## config.mk

```make
export PLATFORM = ihp-sg13g2
export DESIGN_NAME = vga_frame_reader
export DESIGN_NICKNAME = d
export VERILOG_FILES = /design/src/rtl/vga_pkg.sv /design/src/rtl/vga_timing.sv /design/src/rtl/vga_frame_reader.sv
export SDC_FILE = /design/constraint.sdc
export NUM_CORES = 1
export LEC_CHECK = 0
export BUFFER_PORTS_ARGS = -buffer_cell sg13g2_buf_2
export CAP_MARGIN = 20
export CELL_PAD_IN_SITES_DETAIL_PLACEMENT = 2
export CELL_PAD_IN_SITES_GLOBAL_PLACEMENT = 2
export CORE_UTILIZATION = 34
export CTS_BUF_LIST = sg13g2_buf_16
export CTS_CLUSTER_SIZE = 6
export DETAILED_ROUTE_END_ITERATION = 16
export GPL_TIMING_DRIVEN = 1
export PLACE_DENSITY = 0.75
export SLEW_MARGIN = 20
export SYNTH_ARGS = -nofsm -noshare
export SYNTH_HDL_FRONTEND = slang
export SYNTH_SLANG_ARGS = --single-unit
```

## constraint.sdc

```tcl
create_clock -name clock -period 1.4 [get_ports clock]
set_clock_uncertainty 0.1 [all_clocks]
set_input_delay 0.07 -clock clock [delete_from_list [all_inputs] [get_ports clock]]
set_output_delay 0.07 -clock clock [all_outputs]
set_load 0.005 [all_outputs]
```

## src/rtl/vga_pkg.sv

```systemverilog
// Shared 640x480@60 VGA timing constants and the sync/pixel pipeline payload.
package vga_pkg;

  localparam int unsigned H_ACTIVE = 640;
  localparam int unsigned H_FRONT  = 16;
  localparam int unsigned H_SYNC   = 96;
  localparam int unsigned H_BACK   = 48;
  localparam int unsigned H_TOTAL  = H_ACTIVE + H_FRONT + H_SYNC + H_BACK;

  localparam int unsigned V_ACTIVE = 480;
  localparam int unsigned V_FRONT  = 10;
  localparam int unsigned V_SYNC   = 2;
  localparam int unsigned V_BACK   = 33;
  localparam int unsigned V_TOTAL  = V_ACTIVE + V_FRONT + V_SYNC + V_BACK;

  localparam int unsigned CNT_W = 10;

  // Per-pixel attributes travelling alongside the BRAM read
  typedef struct packed {
    logic hsync;
    logic vsync;
    logic visible;
    logic in_image;
    logic frame_start;
    logic de;
  } pipe_t;

  localparam pipe_t PIPE_IDLE = '{hsync: 1'b1, vsync: 1'b1, visible: 1'b0,
                                  in_image: 1'b0, frame_start: 1'b0, de: 1'b0};

endpackage

```

## src/rtl/vga_timing.sv

```systemverilog
// Horizontal/vertical raster counters with raw (undelayed) sync and visible flags.
module vga_timing
  import vga_pkg::*;
#(
  parameter int unsigned H_VISIBLE = H_ACTIVE,
  parameter int unsigned V_VISIBLE = V_ACTIVE
) (
  input  logic             clock,
  input  logic             reset,
  output logic [CNT_W-1:0] hc,
  output logic [CNT_W-1:0] vc,
  output logic             hsync_raw_c,
  output logic             vsync_raw_c,
  output logic             visible_c
);

  localparam int unsigned H_LAST   = H_VISIBLE + H_FRONT + H_SYNC + H_BACK - 1;
  localparam int unsigned V_LAST   = V_VISIBLE + V_FRONT + V_SYNC + V_BACK - 1;
  localparam int unsigned HS_START = H_VISIBLE + H_FRONT;
  localparam int unsigned HS_END   = HS_START + H_SYNC;
  localparam int unsigned VS_START = V_VISIBLE + V_FRONT;
  localparam int unsigned VS_END   = VS_START + V_SYNC;

  logic [CNT_W-1:0] hc_q, hc_d;
  logic [CNT_W-1:0] vc_q, vc_d;

  always_comb begin
    hc_d = hc_q + CNT_W'(1);
    vc_d = vc_q;
    if (hc_q == CNT_W'(H_LAST)) begin
      hc_d = '0;
      vc_d = (vc_q == CNT_W'(V_LAST)) ? '0 : vc_q + CNT_W'(1);
    end
  end

  always_ff @(posedge clock) begin
    if (reset) begin
      hc_q <= '0;
      vc_q <= '0;
    end else begin
      hc_q <= hc_d;
      vc_q <= vc_d;
    end
  end

  always_comb begin
    hc          = hc_q;
    vc          = vc_q;
    hsync_raw_c = !((hc_q >= CNT_W'(HS_START)) && (hc_q < CNT_W'(HS_END)));
    vsync_raw_c = !((vc_q >= CNT_W'(VS_START)) && (vc_q < CNT_W'(VS_END)));
    visible_c   = (hc_q < CNT_W'(H_VISIBLE)) && (vc_q < CNT_W'(V_VISIBLE));
  end

endmodule

```

## src/rtl/vga_frame_reader.sv

```systemverilog
// Scans a stored image out of a 1-cycle-latency BRAM into a centred VGA window,
// delaying syncs and flags two cycles so they line up with the pixel data.
module vga_frame_reader
  import vga_pkg::*;
#(
  parameter int unsigned H_VISIBLE     = 640,
  parameter int unsigned V_VISIBLE     = 480,
  parameter int unsigned IMG_WIDTH     = 160,
  parameter int unsigned IMG_HEIGHT    = 120,
  parameter int unsigned IMG_X0        = 240,
  parameter int unsigned IMG_Y0        = 180,
  parameter int unsigned RAM_ADDR_BITS = 15,
  parameter int unsigned PIXEL_BITS    = 12
) (
  input  logic                     clock,
  input  logic                     reset,
  input  logic                     display_enable,
  output logic                     ram_enable,
  output logic [RAM_ADDR_BITS-1:0] address,
  input  logic [PIXEL_BITS-1:0]    ram_data,
  output logic                     hsync,
  output logic                     vsync,
  output logic [PIXEL_BITS-1:0]    rgb,
  output logic                     frame_start
);

  localparam int unsigned X_END = IMG_X0 + IMG_WIDTH;
  localparam int unsigned Y_END = IMG_Y0 + IMG_HEIGHT;

  logic [CNT_W-1:0] hc, vc;
  logic             hsync_raw_c, vsync_raw_c, visible_c;
  logic             in_image_c, origin_c;

  vga_timing #(
    .H_VISIBLE(H_VISIBLE),
    .V_VISIBLE(V_VISIBLE)
  ) u_timing (
    .clock      (clock),
    .reset      (reset),
    .hc         (hc),
    .vc         (vc),
    .hsync_raw_c(hsync_raw_c),
    .vsync_raw_c(vsync_raw_c),
    .visible_c  (visible_c)
  );

  always_comb begin
    in_image_c = (hc >= CNT_W'(IMG_X0)) && (hc < CNT_W'(X_END)) &&
                 (vc >= CNT_W'(IMG_Y0)) && (vc < CNT_W'(Y_END));
    origin_c   = (hc == '0) && (vc == '0);
    ram_enable = in_image_c && !reset;
  end

  // Linear read pointer: raster order inside the window equals storage order
  logic [RAM_ADDR_BITS-1:0] ptr_q, ptr_d;

  always_comb begin
    ptr_d = ptr_q;
    if (origin_c) begin
      ptr_d = '0;
    end else if (in_image_c) begin
      ptr_d = ptr_q + RAM_ADDR_BITS'(1);
    end
  end

  assign address = ptr_q;

  // Stage 1 aligns with ram_data, stage 2 is the output register
  pipe_t                 s1_q, s1_d;
  logic                  hsync_q, hsync_d;
  logic                  vsync_q, vsync_d;
  logic                  frame_start_q, frame_start_d;
  logic [PIXEL_BITS-1:0] rgb_q, rgb_d;

  always_comb begin
    s1_d             = PIPE_IDLE;
    s1_d.hsync       = hsync_raw_c;
    s1_d.vsync       = vsync_raw_c;
    s1_d.visible     = visible_c;
    s1_d.in_image    = in_image_c;
    s1_d.frame_start = origin_c;
    s1_d.de          = display_enable;

    hsync_d       = s1_q.hsync;
    vsync_d       = s1_q.vsync;
    frame_start_d = s1_q.frame_start;
    rgb_d         = '0;
    if (s1_q.visible && s1_q.in_image && s1_q.de) begin
      rgb_d = ram_data;
    end
  end

  always_ff @(posedge clock) begin
    if (reset) begin
      ptr_q         <= '0;
      s1_q          <= PIPE_IDLE;
      hsync_q       <= 1'b1;
      vsync_q       <= 1'b1;
      frame_start_q <= 1'b0;
      rgb_q         <= '0;
    end else begin
      ptr_q         <= ptr_d;
      s1_q          <= s1_d;
      hsync_q       <= hsync_d;
      vsync_q       <= vsync_d;
      frame_start_q <= frame_start_d;
      rgb_q         <= rgb_d;
    end
  end

  assign hsync       = hsync_q;
  assign vsync       = vsync_q;
  assign frame_start = frame_start_q;
  assign rgb         = rgb_q;

endmodule

```

==> results.json, run 1 <==
{
  "dpl.hpwl_um": 7630,
  "initial_core_util_pct": 34.9,
  "min_period_ns": 1.34,
  "syn_inst": 273,
  "synth_flop_cell": "dfrbpq_1",
  "pwr-share-clk_pct": 37.8,
  "synth_cell_type_count": 29,
  "cp.required_ns": 1.34,
  "firstDrtPassIters": 4,
  "antenna-diode-count": 0,
  "drtAntennaViolNets": 0,
  "cap_viol_max_count": 0,
  "power_density_nw_per_um2": 552,
  "synth_area_per_cell_um2": 17.9,
  "cts_made_buffers": 9,
  "synth_seq_cells": 56,
  "fp.dieH_um": 155,
  "max_stage_delay_ns": 0.28,
  "outcome": "completed",
  "antenna_found_initial": 0,
  "fill_cells": 885,
  "finalHoldViolCount": 0,
  "grt_pass1_wl_um": 16600,
  "clkSlewWorstSetupHoldPaths_ns": 0.02,
  "slowest_stage": "or4_1",
  "first_global_vias": 2481,
  "clk_latency_ns": 0.16,
  "layout-drive-gt1-share_pct": 19.8,
  "p_sw_w": 0.000521,
  "groute.usage.overall_pct": 6.10,
  "wl_metal2_um": 6400,
  "vdd_ir_drop_max_v": 0.0126,
  "cts-root-buf": "buf_16",
  "globalplace.congestion": 0.442,
  "synthTopCellsByCount": "dfrbpq_1 (56), nor2_1 (25), and2_1 (24), o21ai_1 (15), a21oi_1 (14)",
  "yosysTopAreaCell": "dfrbpq_1",
  "routed_wl_um": 10500,
  "yosysSeqAreaShare_pct": 56.1,
  "critPathArrivalTime_ns": 1.29,
  "io_pins": 46,
  "setup_violations": 0,
  "gr-total-overflow": 0,
  "p_int_w": 0.00315,
  "drt_iter0_markers": 63,
  "synth.area.top_cells": "dfrbpq_1 (56%), and2_1 (4.5%), nor2_1 (3.7%)",
  "fin_crit_sh_pct": 95.9,
  "fp-row-count": 31,
  "synth_area_um2": 4890,
  "viasPerCell": 5.26,
  "fmax_mhz": 745,
  "chipWidth_um": 155,
  "syn_to_final_growth_pct": 36.1,
  "cts_tree": "built",
  "drcViolationCount": 0,
  "wl_metal4_um": 45,
  "avgRoutedWirePerCell_um": 24.6,
  "clk_path_buf_depth": 2,
  "multiInputGateArea_um2": 2060,
  "critPathLaunchType": "flop",
  "pwr-share-seq_pct": 59.1,
  "whs_ns": 0.0811,
  "worstMarginPinSlew_ns": 0.257,
  "combPwrFrac_pct": 3.0,
  "synth_top_area_share_pct": 56.1,
  "crit_path_cell_trace": "and3_1 -> a221oi_1 -> buf_2 -> or4_1 -> nor3_2 -> mux2_1",
  "final_nets": 442,
  "synth.most_common_cell": "dfrbpq_1",
  "taps": 0,
  "power.share.switching_pct": 14.2,
  "relSlewSlack_pct": 89.8,
  "pre_cts_slack_ns": 0.0141,
  "worst-setup-path-type": "flop to flop",
  "crit_path_max_fanout": 5,
  "grt_max_degree": 9,
  "drv_fanout": 0,
  "die-area_um2": 24000,
  "h-tree-depth": 3,
  "io_buffers": 45,
  "metal3_length_um": 4010,
  "vias": 2235,
  "coreArea_um2": 14000,
  "cts.sink_count": 56,
  "p_leak_nw": 490,
  "ys_warn_count": 1,
  "hold_class": "input port to flop",
  "endpoint_kind": "flop",
  "drv_slew": 0,
  "regArea_um2": 2760,
  "rsz0062_at_grt": "yes",
  "finalWorstSetupSlack_ns": 0.0580
}
==> layout by cell type, fill, tap and decap left out, drive strengths merged <==
master	Yosys	layout
a21o	1	1
a21oi	14	14
a221oi	1	1
a22oi	1	1
and2	24	24
and3	4	4
and4	5	5
buf	13	96
dfrbpq	56	56
dlygate4sd3	0	14
inv	9	9
mux2	5	5
nand2	12	12
nand2b	5	5
nand3	8	8
nand3b	5	5
nand4	9	9
nor2	25	25
nor2b	5	5
nor3	10	10
nor4	9	9
o21ai	15	15
or2	6	6
or3	12	12
or4	2	2
tiehi	1	56
xnor2	7	7
xor2	9	9
==> worst paths after layout <==
kind              cells past startpoint            from  slack [ns]             to
hold / removal                        3           reset        0.08  frame_start_d
setup / recovery                      6  u_timing.hc[5]        0.06    address[14]
hold reg to reg                       1   frame_start_d        0.17    frame_start
setup reg to reg                      6  u_timing.hc[5]        0.06    address[14]
==> cell families after synthesis <==
logic type / Yosys count / share of synthesized area [%]
buffers and inverters: 22 / 3.00
AOI/OAI and AO/OA: 32 / 6.16
xor gates and xnor gates: 16 / 4.75
other: 1 / 0.148
muxes: 5 / 1.85
and+or+nand+nor: 141 / 28.0
DFF: 56 / 56.1
==> stage by stage <==
step                power, W  area (µm²)  utilization [%]  instances  setup TNS, ns
finish               0.00368        6660             47.5        425              0
global route         0.00379        6660             47.5        425         -0.144
CTS                  0.00370        6510             46.5        420        -0.0157
detailed placement   0.00227        5850             41.7        393              0
global placement     0.00227        5850             41.7        393              0
floorplan            0.00224        5290                -        328              0
==> metal layers <==
layer | global-route usage (%) | part of all wire [%]
Metal2 | 17.1 | 61
Metal3 | 8.34 | 38
Metal5 | 0 | 0
Metal4 | 0 | 0.43
==> state kept, by name (all words and copies together) (netlist names) <==
signal         count
vsync              1
vsync_d            1
s1_q               3
frame_start        1
frame_start_d      1
rgb               12
u_timing.vc       10
hsync_d            1
u_timing.hc       10
address           15
hsync              1
==> power groups by stage <==
| stage | clock (W) | combinational [W] | sequential (W) |
|---|---|---|---|
| after detailed placement | 0 | 0.0000819 | 0.00219 |
| after global placement | 0 | 0.0000797 | 0.00219 |
| after global routing | 0.00149 | 0.000126 | 0.00217 |
| after CTS | 0.00142 | 0.000106 | 0.00217 |
| final | 0.00139 | 0.000112 | 0.00217 |
| after floorplan | 0 | 0.0000485 | 0.00219 |
==> cell type report <==
type,count,area share [%]
Sequential cell,56,41.4
Multi-Input combinational cell,194,31.0
Timing Repair Buffer,101,14.7
Clock buffer,9,6.13
Tie cell,56,6.10
Inverter,9,0.736
==> what timing repair did <==
item	4_1_cts	5_1_grt
cloned	0	0
hold endpoints to repair	14	0
endpoints found under the setup margin	3	35
hold buffers	14	0
resized for setup	0	26
pin swaps	2	3
setup buffers	4	5
==> critical path, delay by kind of cell (launching register included) <==
kind                   cells  cell delay, ns
multiplexers               1            0.18
flip-flops                 1            0.21
AO/OA/AOI/OAI              1            0.10
AND/OR/NAND/NOR            3            0.53
buffers and inverters      1            0.11
(Power assumes the default switching activity.)
==> run 2, diff against run 1 <==
--- a/constraint.sdc
+++ b/constraint.sdc
@@ -4,2 +4,2 @@
 set_output_delay 0.07 -clock clock [all_outputs]
-set_load 0.005 [all_outputs]
+set_load 0.1 [all_outputs]
==> results.json, run 2 (same netlist as run 1, synthesis figures left out) <==
{
  "cp.buffers_inverters": 2,
  "dp.cells": 394,
  "drtAntennaViolNets": 0,
  "taps": 0,
  "grtUsagemetal2_pct": 16.4,
  "antenna_found_initial": 0,
  "gr-total-overflow": 0,
  "fp-row-count": 31,
  "min_period_ns": 1.32,
  "cts-root-buf": "buf_16",
  "clk_latency_ns": 0.17,
  "drv_fanout": 0,
  "fp.dieH_um": 155,
  "outcome": "completed",
  "drcViolationCount": 0,
  "first_global_vias": 2534,
  "max_stage_delay_ns": 0.21,
  "busiest_layer": "Metal2",
  "io_buffers": 45,
  "cts.sink_count": 56,
  "utilization_pct": 47.6,
  "setup_violations": 0,
  "cp.required_ns": 1.33,
  "layout_common_cells": "tiehi (56), buf_2 (51), dfrbpq_1 (40)",
  "cap_viol_max_count": 0,
  "finalHoldViolCount": 0,
  "hold_class": "flop to flop",
  "die-area_um2": 24000,
  "avgRoutedWirePerCell_um": 24.4,
  "fill_cells": 908,
  "slowest_stage": "dfrbpq_1",
  "coreArea_um2": 14000,
  "globalplace.congestion": 0.436,
  "worstMarginPinSlew_ns": 0.283,
  "finalWorstSetupSlack_ns": 0.0776,
  "power_density_nw_per_um2": 558,
  "grt_max_degree": 9,
  "vdd_ir_drop_max_v": 0.0110,
  "crit_path_max_fanout": 5,
  "groute.usage.overall_pct": 6.09,
  "initial_core_util_pct": 34.9,
  "place_area_um2": 5920,
  "layout-drive-gt1-share_pct": 20.5,
  "io_pins": 46,
  "finalNonFillerCells": 425,
  "endpoint_kind": "flop",
  "chipWidth_um": 155,
  "clkSlewWorstSetupHoldPaths_ns": 0.03,
  "firstDrtPassIters": 4,
  "syn_to_final_growth_pct": 36.3,
  "fin_crit_sh_pct": 94.5,
  "vias": 2266,
  "final_nets": 435,
  "worst-setup-path-type": "flop to flop",
  "routed_wl_um": 10400,
  "dpl.hpwl_um": 7560,
  "grt_pass1_wl_um": 16700,
  "crit_path_cell_trace": "nand4_1 -> buf_1 -> nor4_2 -> nand4_1 -> buf_2 -> or3_1 -> a21oi_1",
  "design_area_um2": 6670,
  "cpMostUsedCell": "nand4_1",
  "fmax_mhz": 756,
  "h-tree-depth": 3,
  "final_common_cell": "tiehi",
  "clk_path_buf_depth": 2,
  "relSlewSlack_pct": 88.7,
  "gr-usage-metal4_pct": 0,
  "cts_made_buffers": 9,
  "report.power.total_w": 0.00372,
  "pre_cts_slack_ns": 0.0602,
  "largest_reg_flops": 15,
  "critPathLaunchType": "flop",
  "viasPerCell": 5.33,
  "grtUsagemetal3_pct": 8.84,
  "critPathArrivalTime_ns": 1.26,
  "p_leak_nw": 484,
  "cts_tree": "built",
  "cp_top_family": "simple AND/OR/NAND/NOR gates",
  "drv_slew": 0,
  "antenna-diode-count": 0,
  "drt_iter0_markers": 136
}
==> run 2: cell count changes in the layout (fill, tap and decap cells not counted) <==
cell / previous run / this run
dfrbpq_1: 48 / 40
dfrbpq_2: 8 / 16
inv_1: 9 / 16
buf_1: 31 / 25
buf_2: 55 / 51
nor3_1: 5 / 9
nor3_2: 5 / 1
buf_8: 1 / 4
nand2_1: 12 / 11
nand2_2: 0 / 1
nor4_1: 6 / 7
nor4_2: 3 / 2
==> run 2: path summary, 6_finish.rpt <==
| check | startpoint | end | slack (ns) | depth (start not counted) |
|---|---|---|---|---|
| hold reg to reg | frame_start_d | frame_start | 0.16 | 1 |
| hold / removal | frame_start_d | frame_start | 0.16 | 1 |
| setup reg to reg | u_timing.hc[2] | u_timing.vc[8] | 0.08 | 7 |
| setup / recovery | u_timing.hc[2] | u_timing.vc[8] | 0.08 | 7 |
==> run 2: final cells by class <==
type	count	area (µm²)	share of cell area (%)
clock buffer	9	408	6.12
clock inverter	7	38.1	0.572
inverter	9	49.0	0.735
multi-input combinational	194	2020	30.4
sequential	56	2770	41.6
tie	56	406	6.10
timing repair buffer	94	967	14.5
==> run 2: metrics by stage <==
stage | TNS, ns | hold WS (ns)
after CTS | 0 | 0.162
after detailed placement | 0 | 0.122
after global routing | -0.214 | 0.169
final | 0 | 0.164
after floorplan | -0.0924 | 0.0565
after global placement | 0 | 0.121
==> run 2: layer usage <==
| layer | up-vias | part of all wire, % | wire, µm |
|---|---|---|---|
| Metal1 | 1238 | - | - |
| Metal2 | 1012 | 59 | 6150 |
| Metal3 | 16 | 40 | 4140 |
| Metal4 | 0 | 0.89 | 92 |
| Metal5 | - | 0 | 0 |
==> run 2: repair_timing <==
item                       4_1_cts  5_1_grt
resized for setup                2       19
setup buffers                    0        1
hold endpoints to repair        14        0
hold buffers                    14        0
pin swaps                        0        3
setup endpoints to repair        1       31
==> run 2: report_power, final <==
part / total, W / switching (W) / internal [W]
clock network: 0.00142 / 0.000471 / 0.000950
registers: 0.00217 / 0.00000465 / 0.00217
logic: 0.000121 / 0.0000664 / 0.0000545
total: 0.00372 / 0.000543 / 0.00317
==> run 3, diff against run 2 <==
Settings changed: RECOVER_POWER set to 100.
==> results.json, run 3 (same netlist as run 1, synthesis figures left out) <==
{
  "outcome": "completed",
  "p_sw_w": 0.000542,
  "viasPerCell": 5.29,
  "hold_path_end": "frame_start",
  "gr-total-overflow": 0,
  "pwr-share-clk_pct": 38.3,
  "place_area_um2": 5920,
  "drtAntennaViolNets": 0,
  "io_buffers": 45,
  "dpl.hpwl_um": 7560,
  "final_nets": 435,
  "hold_class": "flop to flop",
  "wl_metal2_um": 6190,
  "avgRoutedWirePerCell_um": 24.4,
  "cp_top_family": "simple AND/OR/NAND/NOR gates",
  "fmax_mhz": 757,
  "coreArea_um2": 14000,
  "clk_path_buf_depth": 2,
  "crit_path_cell_trace": "nand4_1 -> buf_1 -> nor4_2 -> nand4_1 -> buf_2 -> or3_1 -> a21oi_1",
  "design_area_um2": 6610,
  "firstDrtPassIters": 4,
  "cts_tree": "built",
  "slowest_stage": "dfrbpq_1",
  "worst-setup-path-type": "flop to flop",
  "grt_max_degree": 9,
  "metal3_length_um": 4110,
  "groute.usage.overall_pct": 6.09,
  "drv_fanout": 0,
  "relSlewSlack_pct": 82.8,
  "fin_crit_sh_pct": 94.3,
  "cp.required_ns": 1.33,
  "report.power.total_w": 0.00372,
  "first_global_vias": 2534,
  "setup_violations": 0,
  "initial_core_util_pct": 34.9,
  "finalNonFillerCells": 425,
  "finalHoldViolCount": 0,
  "taps": 0,
  "cts.sink_count": 56,
  "fp-row-count": 31,
  "drv_slew": 0,
  "clkSlewWorstSetupHoldPaths_ns": 0.02,
  "crit_path_max_fanout": 5,
  "worstMarginPinSlew_ns": 0.431,
  "layout_common_cells": "tiehi (56), buf_1 (56), dfrbpq_1 (40)",
  "p_leak_nw": 483,
  "largest_reg_flops": 15,
  "critPathArrivalTime_ns": 1.26,
  "clk_latency_ns": 0.16,
  "globalplace.congestion": 0.436,
  "routed_wl_um": 10400,
  "min-delay-start": "frame_start_d",
  "min_period_ns": 1.32,
  "cts-root-buf": "buf_16",
  "p_int_w": 0.00317,
  "wl_metal4_um": 63,
  "cp.buffers_inverters": 2,
  "chipWidth_um": 155,
  "layout-drive-gt1-share_pct": 13.2,
  "antenna_found_initial": 0,
  "h-tree-depth": 3,
  "max_stage_delay_ns": 0.21,
  "power_density_nw_per_um2": 562,
  "combPwrFrac_pct": 3.2,
  "reg2reg_slack_ns": 0.08,
  "dp.cells": 394,
  "vias": 2250,
  "tns_ns": 0,
  "vdd_ir_drop_max_v": 0.0108,
  "syn_to_final_growth_pct": 35.1,
  "r2r_cells": 7,
  "critPathLaunchType": "flop",
  "pwr-share-seq_pct": 58.5,
  "drcViolationCount": 0,
  "grt_pass1_wl_um": 16700,
  "cts_made_buffers": 9,
  "drt_iter0_markers": 131,
  "antenna-diode-count": 0,
  "holdPathStages": 1,
  "power.share.switching_pct": 14.6,
  "fp.dieH_um": 155,
  "rr_startpoint": "u_timing.hc[2]",
  "io_pins": 46,
  "endpoint_kind": "flop",
  "cap_viol_max_count": 0,
  "die-area_um2": 24000,
  "rr_endpoint": "u_timing.vc[8]",
  "cpMostUsedCell": "nand4_1"
}
## run 3: changes by cell type in the layout (fill, tap and decap cells not counted)
cell / delta
buf_1: +31
buf_2: -31
## run 3: what timing repair did
action	4_1_cts	5_1_grt
setup endpoints to repair	1	31
setup buffers	0	1
endpoints found under the hold margin	14	0
resized for setup	2	19
pin swaps	0	3
hold buffers	14	0
## run 3: metal layers
layer   global-route usage (%)  vias to the layer above  part of all wire, %
Metal5                       0                        -                    0
Metal4                       0                        0                 0.61
Metal1                       -                     1239                    -
Metal3                    8.84                        6                   40
Metal2                    16.4                     1005                   60
## run 3: power groups by stage
| stage | Sequential (W) | Clock (W) | Combinational (W) |
|---|---|---|---|
| final | 0.00217 | 0.00142 | 0.000120 |
| after global routing | 0.00217 | 0.00152 | 0.000135 |
| after CTS | 0.00217 | 0.00145 | 0.000117 |
| after detailed placement | 0.00219 | 0 | 0.0000918 |
| after global placement | 0.00219 | 0 | 0.0000909 |
| after floorplan | 0.00220 | 0 | 0.0000486 |
## run 3: worst max path at each step
stage                         from             end  cells past startpoint
floorplan           u_timing.vc[9]      ram_enable                      6
CTS                 u_timing.vc[6]      ram_enable                      7
detailed placement  u_timing.hc[6]      address[0]                      6
finish              u_timing.hc[2]  u_timing.vc[8]                      7
global placement    u_timing.vc[6]      address[1]                      5
global route        u_timing.vc[8]      address[3]                      5
## run 3: stage by stage
step | utilization (%) | hold slack [ns] | setup WS [ns]
2_1_floorplan | - | 0.0565 | -0.0555
3_3_place_gp | 42.3 | 0.121 | 0.0801
3_5_place_dp | 42.3 | 0.122 | 0.0602
4_1_cts | 47.2 | 0.162 | 0.0247
5_1_grt | 47.2 | 0.169 | -0.0344
6_report | 47.2 | 0.161 | 0.0791
## run 3: layout make-up
cell class	count	area, µm²
Clock buffer	9	408
Timing Repair Buffer	94	911
Tie cell	56	406
Sequential cell	56	2770
Inverter	9	49.0
Multi-Input combinational cell	194	2020
Fill cell	932	7400
Clock inverter	7	38.1
